===== src/rtl/nibble_serial_adder.sv =====
// Nibble-serial adder: one 4-bit carry-lookahead slice per cycle, valid/ready on both sides.
// Define SIGNED_OVF_EN to add the signed-overflow output ovf.
module nibble_serial_adder #(
    parameter int unsigned NIBBLES = 4
) (
    input  logic                 clk,
    input  logic                 rst,
    input  logic                 in_valid,
    output logic                 in_ready,
    input  logic [4*NIBBLES-1:0] a,
    input  logic [4*NIBBLES-1:0] b,
    input  logic                 cin,
    output logic                 out_valid,
    input  logic                 out_ready,
    output logic [4*NIBBLES-1:0] sum,
    output logic                 cout
`ifdef SIGNED_OVF_EN
    ,
    output logic                 ovf
`endif
);

    localparam int unsigned W  = 4 * NIBBLES;
    localparam int unsigned KW = (NIBBLES > 1) ? $clog2(NIBBLES) : 1;

    typedef enum logic [1:0] {StIdle, StAdd, StDone} state_e;

    state_e         state_q, state_d;
    logic [W-1:0]   a_q, a_d;
    logic [W-1:0]   b_q, b_d;
    logic [W-1:0]   sum_q, sum_d;
    logic [KW-1:0]  k_q, k_d;
    logic           carry_q, carry_d;
    logic           cout_q, cout_d;
`ifdef SIGNED_OVF_EN
    logic           ovf_q, ovf_d;
`endif

    logic [3:0] nib_a, nib_b, nib_p, nib_g, nib_s;
    logic [4:0] c;
    logic       last_nib;

    // Select the active nibble of the captured operands.
    always_comb begin
        nib_a = '0;
        nib_b = '0;
        for (int unsigned i = 0; i < NIBBLES; i++) begin
            if (k_q == KW'(i)) begin
                nib_a = a_q[4*i +: 4];
                nib_b = b_q[4*i +: 4];
            end
        end
    end

    // Two-level lookahead: every carry is a flat sum of products of G, P and c[0].
    always_comb begin
        nib_p = nib_a ^ nib_b;
        nib_g = nib_a & nib_b;
        c[0]  = carry_q;
        c[1]  = nib_g[0] | (nib_p[0] & c[0]);
        c[2]  = nib_g[1] | (nib_p[1] & nib_g[0]) | (nib_p[1] & nib_p[0] & c[0]);
        c[3]  = nib_g[2] | (nib_p[2] & nib_g[1]) | (nib_p[2] & nib_p[1] & nib_g[0])
              | (nib_p[2] & nib_p[1] & nib_p[0] & c[0]);
        c[4]  = nib_g[3] | (nib_p[3] & nib_g[2]) | (nib_p[3] & nib_p[2] & nib_g[1])
              | (nib_p[3] & nib_p[2] & nib_p[1] & nib_g[0])
              | (nib_p[3] & nib_p[2] & nib_p[1] & nib_p[0] & c[0]);
        nib_s = nib_p ^ c[3:0];
    end

    assign last_nib = (k_q == KW'(NIBBLES - 1));

    always_comb begin
        state_d = state_q;
        a_d     = a_q;
        b_d     = b_q;
        sum_d   = sum_q;
        k_d     = k_q;
        carry_d = carry_q;
        cout_d  = cout_q;
`ifdef SIGNED_OVF_EN
        ovf_d   = ovf_q;
`endif
        unique case (state_q)
            StIdle: begin
                if (in_valid) begin
                    a_d     = a;
                    b_d     = b;
                    carry_d = cin;
                    k_d     = '0;
                    state_d = StAdd;
                end
            end
            StAdd: begin
                for (int unsigned i = 0; i < NIBBLES; i++) begin
                    if (k_q == KW'(i)) begin
                        sum_d[4*i +: 4] = nib_s;
                    end
                end
                carry_d = c[4];
                k_d     = k_q + 1'b1;
                if (last_nib) begin
                    cout_d  = c[4];
`ifdef SIGNED_OVF_EN
                    ovf_d   = c[3] ^ c[4];
`endif
                    k_d     = '0;
                    state_d = StDone;
                end
            end
            StDone: begin
                if (out_ready) begin
                    state_d = StIdle;
                end
            end
            default: state_d = StIdle;
        endcase
    end

    always_ff @(posedge clk or posedge rst) begin
        if (rst) begin
            state_q <= StIdle;
            a_q     <= '0;
            b_q     <= '0;
            sum_q   <= '0;
            k_q     <= '0;
            carry_q <= 1'b0;
            cout_q  <= 1'b0;
`ifdef SIGNED_OVF_EN
            ovf_q   <= 1'b0;
`endif
        end else begin
            state_q <= state_d;
            a_q     <= a_d;
            b_q     <= b_d;
            sum_q   <= sum_d;
            k_q     <= k_d;
            carry_q <= carry_d;
            cout_q  <= cout_d;
`ifdef SIGNED_OVF_EN
            ovf_q   <= ovf_d;
`endif
        end
    end

    assign in_ready  = (state_q == StIdle);
    assign out_valid = (state_q == StDone);
    assign sum       = sum_q;
    assign cout      = cout_q;
`ifdef SIGNED_OVF_EN
    assign ovf       = ovf_q;
`endif

endmodule


===== config.mk =====
export PLATFORM = asap7
export DESIGN_NAME = nibble_serial_adder
export DESIGN_NICKNAME = d
export VERILOG_FILES = /design/src/rtl/nibble_serial_adder.sv
export SDC_FILE = /design/constraint.sdc
export NUM_CORES = 1
export LEC_CHECK = 0
export ABC_AREA = 1
export BUFFER_PORTS_ARGS = -buffer_cell BUFx4_ASAP7_75t_R
export CAP_MARGIN = 5
export CORE_ASPECT_RATIO = 0.9
export CORE_UTILIZATION = 61
export CORNER = TC
export CTS_CLUSTER_SIZE = 28
export DETAILED_ROUTE_END_ITERATION = 8
export GPL_TIMING_DRIVEN = 1
export PLACE_DENSITY = 0.84
export RECOVER_POWER = 50
export SYNTH_ARGS = -nofsm -noshare
export SYNTH_HDL_FRONTEND = slang
export SYNTH_SLANG_ARGS = --single-unit

===== constraint.sdc =====
# times in ps, capacitances in fF
create_clock -name clk -period 650 [get_ports clk]
set_input_delay 97.5 -clock clk [delete_from_list [all_inputs] [get_ports clk]]
set_output_delay 97.5 -clock clk [all_outputs]
set_load 1 [all_outputs]

; Word-level counts from Yosys, hierarchy flattened
; Index checks and enable logic that the tools add are counted.
[word_totals]
reg_bits = 54
in_bits = 37
out_inout_bits = 19
[classes]
addsub = 1
eq_ne = 8
mux = 17
bitwise = 29
reduce_logical = 10
[ops]
columns = cell, count
row1 = 4-bit two-way mux, 8
row2 = 1-bit bitwise AND, 16
row3 = 2-bit AND reduction, 6
row4 = 2-bit two-way mux, 5
row5 = 1-bit OR, 10
row6 = 4-bit bitwise XOR, 2
row7 = 2-bit == test (second input constant), 3
row8 = 2-bit case mux with 3 select lines, 1
row9 = 4-bit bitwise AND, 1
row10 = 2-bit by 1-bit == test with 1-bit output (second input constant), 2
row11 = 2-bit zero test, 2
row12 = 2-bit inequality test (second input constant), 2
row13 = 2-bit case mux with 2 select lines, 1
row14 = 3-bit AND reduction, 1
row15 = 2-bit by 1-bit adder with 2-bit output (second input constant), 1
row16 = 2-bit by 1-bit inequality test with 1-bit output (second input constant), 1
row17 = 1-bit case mux with 2 select lines, 1
row18 = 2-bit nonzero test, 1
row19 = 1-bit two-way mux, 1

; Longest topological paths before layout
; Gate-level depths: netlist of run 1.
[logic_depth]
word_depth = 12
ltp_mapped = 11

; Worst setup path before layout of run 1
; Ideal clock, no wire load.
[synth_timing]
kind = reg2reg
start = register k_q[1]
end = register sum_q[14] (netlist: sum[14])
t_arrival_ps = 329.2
required_time_ps = 631.1
path_slack_ps = 301.9
stages_incl_launch_ff = 11
synth_period_minus_slack_ps = 348.1
cell_sequence = DFFASRHQNx1 -> BUFx12f -> NOR2x2 -> INVx1 -> OAI21x1 -> AO221x1 -> FAx1 -> FAx1 -> XNOR2x1 -> NAND2x1 -> OA21x2
[synth_between]
elab_chain_cells = 10
word_cells_on_any_way = 21
classes_between = eq/ne: 3 / mux: 8 / bitwise: 8 / reduce/logical: 2
[synth_lines]
columns = item, line
row1 = from (decl), 32  ; logic [KW-1:0] k_q, k_d;
row2 = from (signal assigned), 136  ; k_q <= k_d;
row3 = 2-bit zero test, 48  ; if (k_q == KW'(i)) begin
row4 = 4-bit two-way mux (4 in a row), 48
row5 = 4-bit bitwise XOR or 4-bit bitwise AND (tied branches), "57, 58"
row6 = 1-bit bitwise AND, 61  ; c[2] = nib_g[1] | (nib_p[1] & nib_g[0]) | (nib_p[1] & nib_p[0] & c[0]);
row7 = 1-bit OR or 1-bit bitwise AND (tied branches), 61
row8 = 1-bit OR, 61
row9 = 4-bit bitwise XOR, 67  ; nib_s = nib_p ^ c[3:0];
row10 = to (signal assigned), 135  ; sum_q <= sum_d;
row11 = to (decl), 31  ; logic [W-1:0] sum_q, sum_d;
; Parallel ways exist; a longest one is shown, timed or not.
; A chain may end at the register's enable or synchronous reset.

; Worst setup path after layout of run 1
[layout_timing]
start = register k_q[1]
end = register sum_q[10] (netlist: sum[10])
; Same word-level chain as after synthesis.

==> summary by stage, run 1 <==
Layout
The count of antenna diodes in the layout is 0. The fraction of the core area covered by cells at the end of the flow is 77.0%. The post-route netlist has 23.1% of its cells at a drive strength greater than 1. The area growth from synthesis to final layout is 22.6%.

The library cell used most frequently in the layout, excluding fill and tap cells, is NOR2x1_ASAP7_75t_R. Across the whole layout, storage elements account for 20.5 um^2. In the layout the commonest cells are 57 x NOR2x1_ASAP7_75t_R, 55 x BUFx4_ASAP7_75t_R, 54 x DFFASRHQNx1_ASAP7_75t_R, 54 x TIEHIx1_ASAP7_75t_R, 44 x AO21x1_ASAP7_75t_R. Fill cells in the final layout number 332. The footprint of the multi-input gates is 16.6 um^2. At the end of the flow, the number of nets in the layout was 423.

Timing
The final hold violation count is 0. Setup repair after global routing left no endpoint under its margin. After layout, the worst setup slack is 176 ps. The clock arrives with 6.62 ps of skew. The worst max-slew margin expressed relative to the limit is -43.2%. Setup violations remaining at the end of the flow were counted as 0. In the final timing run, aggregate negative setup slack is 0 ps.

Based on the critical path, the design can be clocked at up to 2110 MHz. The total count of max-transition violations in the final report is 55. The portion of the clock cycle consumed by the worst path in the final layout is 72.9%. The transition time at the pin with the least slew margin is 458 ps. The smallest clock period supported by the final layout is computed as 474 ps.

GRT
The total overflow left after global routing is 0. The first global-routing pass estimated 1.15 mm of wire. The via count of the first global-routing pass is 2486. The all-layer global routing usage is 8.67%. Entering global routing, the biggest net connects 66 pins.

Setup path
The worst setup path is captured at a flip-flop. The required time of the critical path is 693 ps. The worst setup path is launched from a flip-flop.

In this run the worst path has a maximum fanout of 12. Data arrives at the worst endpoint at 517 ps. The critical path class is reg2reg.

Clock network
The count of cells resized by post-cts repair is 0. The number of buffers on the longest clock path is 2. The number of CTS-inserted buffers is 5. The clock latency on the worst-skew pair is 58 ps. The level count of the clock H-tree is 2. The register clock-pin slew on the reported worst setup and hold paths is 46 ps. The clock tree from TritonCTS is done. In this run the clock root is driven by a BUFx2_ASAP7_75t_R.

The number of hold-repair buffers added at the cts stage is 0. The number of setup buffers added after CTS is 0. The clock net sink count is 54.

Worst hold path
The worst hold path belongs to the class in2reg.

Route
The detail route stage leaves a number of antenna-violating nets equal to 0. After detailed routing, the number of remaining DRC violations is 0. Detailed routing inserted a total of 2616 vias. The wire length reported by the detailed router is 676 um.

The routed length on M3 is 338 um. The number of detailed-routing iterations run before antenna repair is 4. Dividing the detail-routed via count by the number of cells gives 5.93. The number of design-rule violations left by the first detailed-router iteration is 49. After detailed routing, the M4 layer carries 60 um of wire.

The detailed router put a total of 244 um of wire on M2. The routed wire length per instance is 1.53 um.

Yosys
Sorting the synthesized cells by area gives the leading types as DFFASRHQNx1_ASAP7_75t_R 51%, NOR2x1_ASAP7_75t_R 12%, AO21x1_ASAP7_75t_R 9.5%, AOI21x1_ASAP7_75t_R 5.2%, INVx1_ASAP7_75t_R 4.5%. The distinct cell type count after synthesis is 24. After synthesis, the share of flip-flops with an asynchronous set or reset is 100%. Dividing the synthesized area by the synthesized cell count gives 0.145 um^2.

The synthesized netlist occupies a cell area of 40.5 um^2. For this run, the number of Yosys warnings is 1. The synthesized netlist cell count is 280. The total of flip-flops plus latches after synthesis is 54.

The synthesized design spends more area on one cell type than any other, namely DFFASRHQNx1_ASAP7_75t_R. Summed over its instances, the top area cell type makes up 50.5% of the synthesized netlist area. The share of synthesized area occupied by flip-flops and latches is 50.5%. The commonest register cell after synthesis is DFFASRHQNx1_ASAP7_75t_R.

Power
Dividing total power by cell area gives a power density of 12300 nW/um^2. The static power due to leakage is 31.7 nW. The sum of internal, switching and leakage power is 0.000609 W. The peak supply drop is 0.00382 V.

Die
The die covers 103 um^2. The initial utilization of the core area, before any placement, comes to 62.8%. Row generation in the floorplan step produced 28 rows. The core region area is 64.5 um^2. The die is 9.73 um tall. In this run the count of I/O pins placed on the die edge is 56. The die is 10.6 um wide.

Placement
Summed over all nets, the half-perimeter wirelength after detailed placement is 530 um. OpenSTA, run right after detailed placement, puts the worst setup slack at 215 ps. The count of input and output buffers is 55.

The last weighted congestion value of the routability-driven placer is 0.531.

Run
Max-cap violations in this run came to 1.

Status
The checks that failed: capacitance limit, slew limit. The flow ran to the end, but the final reports show violations.
state kept, by name (all words and copies together) (netlist names):
register and cells:
cout 1, b_q 16, a_q 16, carry_q 1, sum 16, state_q 2, k_q 2
report_power, final:
group / total [W] / switching (W) / internal (W) / leakage [nW]
logic: 0.000350 / 0.000190 / 0.000160 / 21.3
registers: 0.000207 / 0.0000397 / 0.000167 / 9.32
clock network: 0.0000522 / 0.0000289 / 0.0000233 / 1.06
total: 0.000609 / 0.000259 / 0.000350 / 31.7
worst paths after layout:
check | slack, ps | depth (start not counted) | end | from
max | 176 | 9 | sum[10]$_DFFE_PP0P_ | k_q[1]$_DFFE_PP0P_
min | 58 | 2 | a_q[3]$_DFFE_PP0P_ | a[3]
max reg2reg | 176 | 9 | sum[10]$_DFFE_PP0P_ | k_q[1]$_DFFE_PP0P_
min reg2reg | 67 | 3 | sum[15]$_DFFE_PP0P_ | sum[15]$_DFFE_PP0P_
max in group asynchronous | 416 | 2 | sum[8]$_DFFE_PP0P_ | rst
min in group asynchronous | 152 | 2 | b_q[1]$_DFFE_PP0P_ | rst
per-layer routing:
metal / global-route usage, % / vias to the layer above / share of wire, %
M7: 0 / - / 0
M1: - / 1023 / -
M5: 3.56 / 0 / 4.9
M2: 19.9 / 1396 / 36
M3: 16.5 / 161 / 50
M6: 0 / 0 / 0
M4: 2.82 / 36 / 8.9
synth_stat cells (all sizes together) (2+ instances only):
cell	count
AND2	11
XNOR2	3
AO221	2
DFFASRHQN	54
INV	45
AOI22	2
AND3	3
FA	2
BUF	12
OR3	3
OA21	9
OAI21	5
NAND2	7
AO21	44
AOI21	18
NOR2	58
stage by stage:
stage / instance area [um^2] / std cells / hold WS, ps
floorplan: 42.8 / 333 / 71.4
global placement: 48.8 / 433 / 69.9
detailed placement: 48.8 / 433 / 69.8
CTS: 49.7 / 441 / 56.6
global route: 49.6 / 441 / 53.3
finish: 49.6 / 441 / 57.8
layout make-up:
cell class | instances | share of cell area [%]
timing repair buffer | 56 | 11.5
inverter | 45 | 4.05
multi-input combinational | 168 | 33.4
sequential | 54 | 41.2
clock buffer | 8 | 1.79
tie | 54 | 4.76
tap | 56 | 3.29
kinds of logic after synthesis:
| group | share of synthesized area, % |
|---|---|
| other | 0.108 |
| AND/OR/NAND/NOR | 18.7 |
| flip-flops | 50.5 |
| XOR/XNOR | 1.26 |
| AO/OA/AOI/OAI | 20.1 |
| buffers and inverters | 8.24 |
| adder cells (fa/ha/maj) | 1.01 |
worst max-delay path, cell delays in order, from the launching register on:
cell and delay [ps]:
DFFASRHQNx1_ASAP7_75t_R 109, NOR2x1_ASAP7_75t_R 78, INVx1_ASAP7_75t_R 54, OAI21x1_ASAP7_75t_R 16, AO221x1_ASAP7_75t_R 38, FAx1_ASAP7_75t_R 43
FAx1_ASAP7_75t_R 37, XNOR2x1_ASAP7_75t_R 39, NAND2x1_ASAP7_75t_R 17, OA21x2_ASAP7_75t_R 24
Note: power is estimated with default switching activity, not from simulation.
==> run 2, diff against run 1 <==
Settings changed: CORE_UTILIZATION 61 to 51, PLACE_DENSITY 0.84 to 0.75.
Clock period 650 ps to 420 ps, I/O delays scaled along.
==> summary by stage, run 2 (synthesis results as in run 1) <==
Layout
The area of all sequential standard cells is 20.5 um^2 (unchanged). The share of cells above drive strength 1 is 23.8% (was 23.1%). The count of antenna diodes in the layout came to 0 (unchanged). The footprint of the multi-input gates is 16.6 um^2 (unchanged). The count of nets after finishing is 425 (was 423).

The area growth from synthesis to final layout is 23.3% (was 22.6%). The fraction of the core area covered by cells at the end of the flow is 63.8% (was 77.0%). The most common library cell in the layout ignoring fill and taps was NOR2x1_ASAP7_75t_R (unchanged). The number of filler cells placed in the layout is 437 (was 332). Most frequent cells in the layout: 56 x NOR2x1_ASAP7_75t_R, 55 x BUFx4_ASAP7_75t_R, 54 x DFFASRHQNx1_ASAP7_75t_R, 54 x TIEHIx1_ASAP7_75t_R, 44 x AO21x1_ASAP7_75t_R (was 57 x NOR2x1_ASAP7_75t_R, 55 x BUFx4_ASAP7_75t_R, 54 x DFFASRHQNx1_ASAP7_75t_R, 54 x TIEHIx1_ASAP7_75t_R, 44 x AO21x1_ASAP7_75t_R).

Timing
The worst-case clock skew was 6.09 ps (was 6.62 ps). The shortest clock period the worst path allows after layout was 386 ps (was 474 ps). The worst max-slew margin expressed relative to the limit is -41.2% (was -43.2%). Setup repair after global routing missed its margin: false (unchanged). The final hold violation count was 0 (unchanged). The worst hold-check slack is 22.5 ps (was 57.8 ps). The highest attainable clock frequency is 2590 MHz (was 2110 MHz). The portion of the clock cycle consumed by the worst path in the final layout is 91.9% (was 72.9%).

The count of final setup violators is 0 (unchanged). The total count of max-transition violations in the final report is 55 (unchanged). The final setup TNS is 0 ps (unchanged). The transition time at the pin with the least slew margin is 452 ps (was 458 ps).

Setup path
The worst flop-to-flop path endpoint is sum[9]$_DFFE_PP0P_ (was sum[10]$_DFFE_PP0P_). Ordered cell list for the critical path: INVx1 > OR3x1 > OAI21x1 > AO221x1 > FAx1 > FAx1 > AO21x1 (was NOR2x1 > INVx1 > OAI21x1 > AO221x1 > FAx1 > FAx1 > XNOR2x1 > NAND2x1 > OA21x2). The endpoint type of the worst setup path is a flip-flop (unchanged). The maximum fanout count along the critical path came to 7 (was 12). The critical path arrival is 428 ps (was 517 ps). The reg2reg setup slack was 34 ps (was 176 ps). The critical path class is reg2reg (unchanged). The most used cell along the critical path is FAx1_ASAP7_75t_R (unchanged). The cell count of the worst reg-to-reg path is 7 (was 9). The required time of the critical path is 462 ps (was 693 ps). The start of the worst register-to-register path is k_q[0]$_DFFE_PP0P_ (was k_q[1]$_DFFE_PP0P_). The timing startpoint of the critical path is k_q[0]$_DFFE_PP0P_ (was k_q[1]$_DFFE_PP0P_). The startpoint type of the worst setup path was a flip-flop (unchanged). The cell at the slowest stage of the critical path was DFFASRHQNx1_ASAP7_75t_R (unchanged). The largest stage delay on the critical path is 98 ps (was 109 ps).

Placement
The half-perimeter wire length after detailed placement came to 540 um (was 530 um). The last weighted congestion value of the routability-driven placer came to 0.545 (was 0.531). The count of input and output buffers was 55 (unchanged).

GRT
The via count of the first global-routing pass was 2610 (was 2486). The first-pass GRT wire length came to 1.18 mm (was 1.15 mm). The overall overflow remaining after global route is 0 (unchanged). The all-layer global routing usage is 7.65% (was 8.67%). The pin count of the biggest net entering global routing came to 66 (unchanged).

Route
The routed length on M2 is 251 um (was 244 um). The number of detailed-routing iterations run before antenna repair is 2 (was 4). The wire length reported by the detailed router is 692 um (was 676 um). The routed wire length per instance is 1.54 um (was 1.53 um).

The overall via count from detail_route is 2645 (was 2616). The post-detailed-route DRC marker count was 0 (unchanged). The routed length on M4 is 61 um (was 60 um). The number of design-rule violations left by the first detailed-router iteration is 40 (was 49).

The routed length on M3 is 344 um (was 338 um). The remaining antenna violation count is 0 (unchanged). The number of vias per cell after detailed routing is 5.89 (was 5.93).

Clock network
The count of cells resized by post-cts repair was 0 (unchanged). The clock tree from TritonCTS is done (unchanged). The number of CTS-inserted buffers is 5 (unchanged). The number of hold-repair buffers added at the cts stage is 0 (unchanged). The root buffer selected by CTS is BUFx2_ASAP7_75t_R (unchanged). The number of buffers on the longest clock path is 2 (unchanged). The level count of the clock H-tree is 2 (unchanged). The clock latency on the worst-skew pair is 59 ps (was 58 ps). The clock net sink count is 54 (unchanged). The register clock-pin slew on the reported worst setup and hold paths is 46 ps (about the same).

The post-CTS setup buffer count is 0 (unchanged).

Status
Result of the run: finished with violations (unchanged). Violated checks: capacitance limit, slew limit (unchanged).

Die
The number of top-level pins is 56 (unchanged). The starting density of the core is 51.8% (was 62.8%). The number of rows created at floorplan is 31 (was 28). The die height came to 10.5 um (was 9.73 um). The floorplan die area is 119 um^2 (was 103 um^2). The horizontal die dimension is 11.4 um (was 10.6 um). The core region area came to 78.2 um^2 (was 64.5 um^2).

Worst hold path
The hold path endpoint was b_q[1]$_DFFE_PP0P_ (was a_q[3]$_DFFE_PP0P_). The worst hold path stage count is 2 (unchanged). The type of the tightest min-delay check is in2reg (unchanged). The worst hold path startpoint is b[1] (was a[3]).

Power
The sum of internal, switching and leakage power is 0.000944 W (was 0.000609 W). The peak supply drop was 0.00663 V (was 0.00382 V). The power per cell area is 18900 nW/um^2 (was 12300 nW/um^2).

The static power due to leakage is 31.8 nW (was 31.7 nW).

Run
The max-cap violation count was 1 (unchanged).
-- run 2: cell count changes in the layout (fill, tap and decap cells not counted) --
cell                change
BUFx3_ASAP7_75t_R       +2
BUFx8_ASAP7_75t_R       -2
AND2x2_ASAP7_75t_R      +1
AND2x4_ASAP7_75t_R      -1
BUFx10_ASAP7_75t_R      +1
BUFx2_ASAP7_75t_R       +1
NOR2x1_ASAP7_75t_R      -1
NOR2x2_ASAP7_75t_R      +1
-- run 2: stage by stage --
stage          std cells  setup slack [ps]  cell area [um^2]
6_report             449              34.1              49.9
5_1_grt              449              16.5              49.9
4_1_cts              449              30.3              50.1
3_5_place_dp         441              35.5              49.3
3_3_place_gp         441              42.8              49.3
2_1_floorplan        333              71.9              42.8
-- run 2: final cells by class --
class                   instances  share of cell area [%]
flip-flops and latches         54                    41.0
multi-input cells             168                    33.2
repair buffers                 58                    11.7
tie cells                      54                    4.73
inverters                      45                    4.03
well taps                      62                    3.62
clock buffers                   8                    1.64
-- run 2: worst max-delay path by stage --
stage / depth (start not counted) / endpoint / slack (ps)
after floorplan: 10 / sum[14]$_DFFE_PP0P_ / 72
after global routing: 7 / sum[9]$_DFFE_PP0P_ / 16
after detailed placement: 7 / sum[9]$_DFFE_PP0P_ / 36
final: 7 / sum[9]$_DFFE_PP0P_ / 34
after CTS: 7 / sum[9]$_DFFE_PP0P_ / 30
after global placement: 7 / sum[5]$_DFFE_PP0P_ / 43
-- run 2: metal layers --
layer	track usage, %	vias to the layer above	part of all wire (%)
M1	-	1028	-
M2	17.1	1441	36
M7	0	-	0
M6	0	0	0
M4	2.67	40	8.8
M3	15.0	136	50
M5	2.91	0	4.9
-- run 2: critical path: cells and delay by family (launching register included) --
kind / cells / cell delay (ps)
buffers and inverters: 1 / 35
AOI/OAI and AO/OA: 3 / 78
and+or+nand+nor: 1 / 25
adders and majority gates: 2 / 135
DFF: 1 / 98
-- run 2: power breakdown --
part	switching (W)	total (W)	leakage, nW	internal [W]
Combinational	0.000300	0.000549	21.5	0.000249
Sequential	0.0000586	0.000317	9.32	0.000258
Clock	0.0000456	0.0000780	0.955	0.0000324
==> run 3, diff against run 2 <==
Settings changed: CORE_UTILIZATION 51 to 55, PLACE_DENSITY 0.75 to 0.77.
Clock period 420 ps to 490 ps, I/O delays scaled along.
==> summary by stage, run 3 (synthesis results as in run 1) <==
Timing
The transition time at the pin with the least slew margin is 455 ps (was 452 ps). The final hold violation count is 0 (unchanged). The highest attainable clock frequency is 2230 MHz (was 2590 MHz). The final setup TNS is 0 ps (unchanged). The total count of max-transition violations in the final report came to 55 (unchanged). Setup repair after global routing missed its margin: false (unchanged).

The portion of the clock cycle consumed by the worst path in the final layout is 91.3% (was 91.9%). The worst-case clock skew is 5.98 ps (was 6.09 ps). The shortest clock period the worst path allows after layout is 447 ps (was 386 ps). The count of final setup violators was 0 (unchanged). The worst max-slew margin expressed relative to the limit is -42.2% (was -41.2%).

Layout
The most common library cell in the layout ignoring fill and taps is NOR2x1_ASAP7_75t_R (unchanged). The count of antenna diodes in the layout is 0 (unchanged). The count of nets after finishing was 423 (was 425). The area growth from synthesis to final layout came to 21.9% (was 23.3%). The number of filler cells placed in the layout is 410 (was 437). Most frequent cells in the layout: 56 x NOR2x1_ASAP7_75t_R, 55 x BUFx4_ASAP7_75t_R, 54 x DFFASRHQNx1_ASAP7_75t_R, 54 x TIEHIx1_ASAP7_75t_R, 44 x AO21x1_ASAP7_75t_R (unchanged). The share of cells above drive strength 1 is 23.2% (was 23.8%).

Clock network
The number of CTS-inserted buffers was 5 (unchanged). The number of buffers on the longest clock path was 2 (unchanged). The clock net sink count was 54 (unchanged). The level count of the clock H-tree is 2 (unchanged). The count of cells resized by post-cts repair came to 0 (unchanged). The root buffer selected by CTS is BUFx2_ASAP7_75t_R (unchanged). The number of hold-repair buffers added at the cts stage is 0 (unchanged). The register clock-pin slew on the reported worst setup and hold paths is 44 ps (was 46 ps). The post-CTS setup buffer count is 0 (unchanged). The clock latency on the worst-skew pair came to 57 ps (was 59 ps).

The clock tree from TritonCTS was done (unchanged).

Status
Violated checks: capacitance limit, slew limit (unchanged). Result of the run: finished with violations (unchanged).

Power
The switching portion of total power is 43.4% (was 42.8%). The combinational cell fraction of total power is 58.7% (was 58.2%). The portion of total power attributed to the clock network came to 6.6% (was 8.3%). The fraction of power consumed by sequential logic is 34.7% (was 33.6%). The power per cell area is 16000 nW/um^2 (was 18900 nW/um^2). The power dissipated by switching net loads is 0.000344 W (was 0.000404 W). The peak supply drop is 0.00436 V (was 0.00663 V). The internal power came to 0.000448 W (was 0.000540 W). The sum of internal, switching and leakage power is 0.000792 W (was 0.000944 W). The static power due to leakage came to 31.1 nW (was 31.8 nW).

Setup path
The dominant delay contributor by cell family on the critical path was flip-flops (was adder cells). The startpoint type of the worst setup path is a flip-flop (unchanged). Ordered cell list for the critical path: NOR2x2 > INVx1 > OAI21x1 > AO221x1 > FAx1 > FAx1 > XNOR2x1 > NAND2x1 > OA21x2 (was INVx1 > OR3x1 > OAI21x1 > AO221x1 > FAx1 > FAx1 > AO21x1). The timing startpoint of the critical path is k_q[1]$_DFFE_PP0P_ (was k_q[0]$_DFFE_PP0P_). The critical path arrival is 490 ps (was 428 ps). The endpoint type of the worst setup path was a flip-flop (unchanged). The cell at the slowest stage of the critical path is DFFASRHQNx1_ASAP7_75t_R (unchanged). The critical path class is reg2reg (unchanged).

The required time of the critical path came to 533 ps (was 462 ps). The maximum fanout count along the critical path came to 12 (was 7). The start of the worst register-to-register path is k_q[1]$_DFFE_PP0P_ (was k_q[0]$_DFFE_PP0P_). The cell count of the worst reg-to-reg path was 9 (was 7). The most used cell along the critical path is FAx1_ASAP7_75t_R (unchanged). The count of buffering cells on the critical path with inverters included is 1 (unchanged). The worst flop-to-flop path endpoint is sum[10]$_DFFE_PP0P_ (was sum[9]$_DFFE_PP0P_).

The reg2reg setup slack came to 43 ps (was 34 ps). The largest stage delay on the critical path was 113 ps (was 98 ps).

Placement
The last weighted congestion value of the routability-driven placer is 0.519 (was 0.545). The half-perimeter wire length after detailed placement is 537 um (was 540 um). The count of input and output buffers is 55 (unchanged).

GRT
The pin count of the biggest net entering global routing is 66 (unchanged). The via count of the first global-routing pass came to 2501 (was 2610). The first-pass GRT wire length is 1.16 mm (was 1.18 mm). The overall overflow remaining after global route is 0 (unchanged). The all-layer global routing usage is 8.01% (was 7.65%).

Route
The number of detailed-routing iterations run before antenna repair is 2 (unchanged). The number of design-rule violations left by the first detailed-router iteration was 102 (was 40). The wire length reported by the detailed router is 704 um (was 692 um). The number of vias per cell after detailed routing was 6.01 (was 5.89). The overall via count from detail_route came to 2657 (was 2645). The post-detailed-route DRC marker count is 0 (unchanged). The remaining antenna violation count is 0 (unchanged).

The routed wire length per instance came to 1.59 um (was 1.54 um).

Die
The starting density of the core is 57.4% (was 51.8%). The die height is 10.1 um (was 10.5 um). The horizontal die dimension is 11.0 um (was 11.4 um).

The number of rows created at floorplan was 29 (was 31). The floorplan die area is 112 um^2 (was 119 um^2). The number of top-level pins is 56 (unchanged). The core region area is 70.6 um^2 (was 78.2 um^2).

Run
The max-cap violation count is 1 (unchanged).

Worst hold path
The type of the tightest min-delay check is in2reg (unchanged). The worst hold path startpoint is a[0] (was b[1]). The worst hold path stage count is 2 (unchanged). The hold path endpoint is a_q[0]$_DFFE_PP0P_ (was b_q[1]$_DFFE_PP0P_).
## run 3: changes by cell type in the layout (fill, tap and decap cells not counted)
cell | previous run | this run
BUFx2_ASAP7_75t_R | 7 | 8
AND2x4_ASAP7_75t_R | 4 | 5
BUFx10_ASAP7_75t_R | 1 | 0
AND2x2_ASAP7_75t_R | 7 | 6
BUFx3_ASAP7_75t_R | 2 | 0
BUFx8_ASAP7_75t_R | 1 | 0
## run 3: area by class of cell
class / count / area (um^2) / area share [%]
clock buffer: 7 / 0.510 / 1.03
timing repair buffer: 56 / 5.69 / 11.5
multi-input combinational: 168 / 16.7 / 33.7
tie: 54 / 2.36 / 4.78
inverter: 45 / 2.01 / 4.07
tap: 58 / 1.69 / 3.42
sequential: 54 / 20.5 / 41.5
## run 3: worst max-delay path by stage
stage / slack (ps) / to / cells after the start
detailed placement: 50 / sum[5]$_DFFE_PP0P_ / 7
CTS: 42 / sum[10]$_DFFE_PP0P_ / 9
floorplan: 142 / sum[14]$_DFFE_PP0P_ / 10
global placement: 62 / sum[9]$_DFFE_PP0P_ / 7
global route: 21 / sum[1]$_DFFE_PP0P_ / 7
finish: 43 / sum[10]$_DFFE_PP0P_ / 9
## run 3: through the flow
step | util [%] | worst slack, ps | area, um^2 | hold slack [ps] | instances
4_1_cts | 70.1 | 41.8 | 49.5 | 33.8 | 442
5_1_grt | 69.9 | 21.2 | 49.4 | 30.0 | 442
6_report | 69.9 | 42.5 | 49.4 | 34.6 | 442
3_5_place_dp | 69.3 | 49.8 | 49.0 | 70.6 | 435
2_1_floorplan | - | 142 | 42.8 | 71.4 | 333
3_3_place_gp | 69.3 | 62.3 | 49.0 | 70.1 | 435
## run 3: power groups by stage
| stage | registers, W | clock network [W] | logic (W) |
|---|---|---|---|
| finish | 0.000275 | 0.0000522 | 0.000465 |
| global route | 0.000279 | 0.0000571 | 0.000490 |
| CTS | 0.000275 | 0.0000528 | 0.000467 |
| detailed placement | 0.000279 | 0 | 0.000466 |
| global placement | 0.000279 | 0 | 0.000460 |
| floorplan | 0.000266 | 0 | 0.000408 |
## run 3: routing by layer
metal	global-route usage, %	vias up	part of all wire [%]	wire, um
M7	0	-	0	0
M6	0	0	0	0
M5	2.49	0	4.4	31
M4	2.55	36	8.1	57
M3	16.1	152	48	336
M2	18.2	1447	39	278
M1	-	1022	-	-
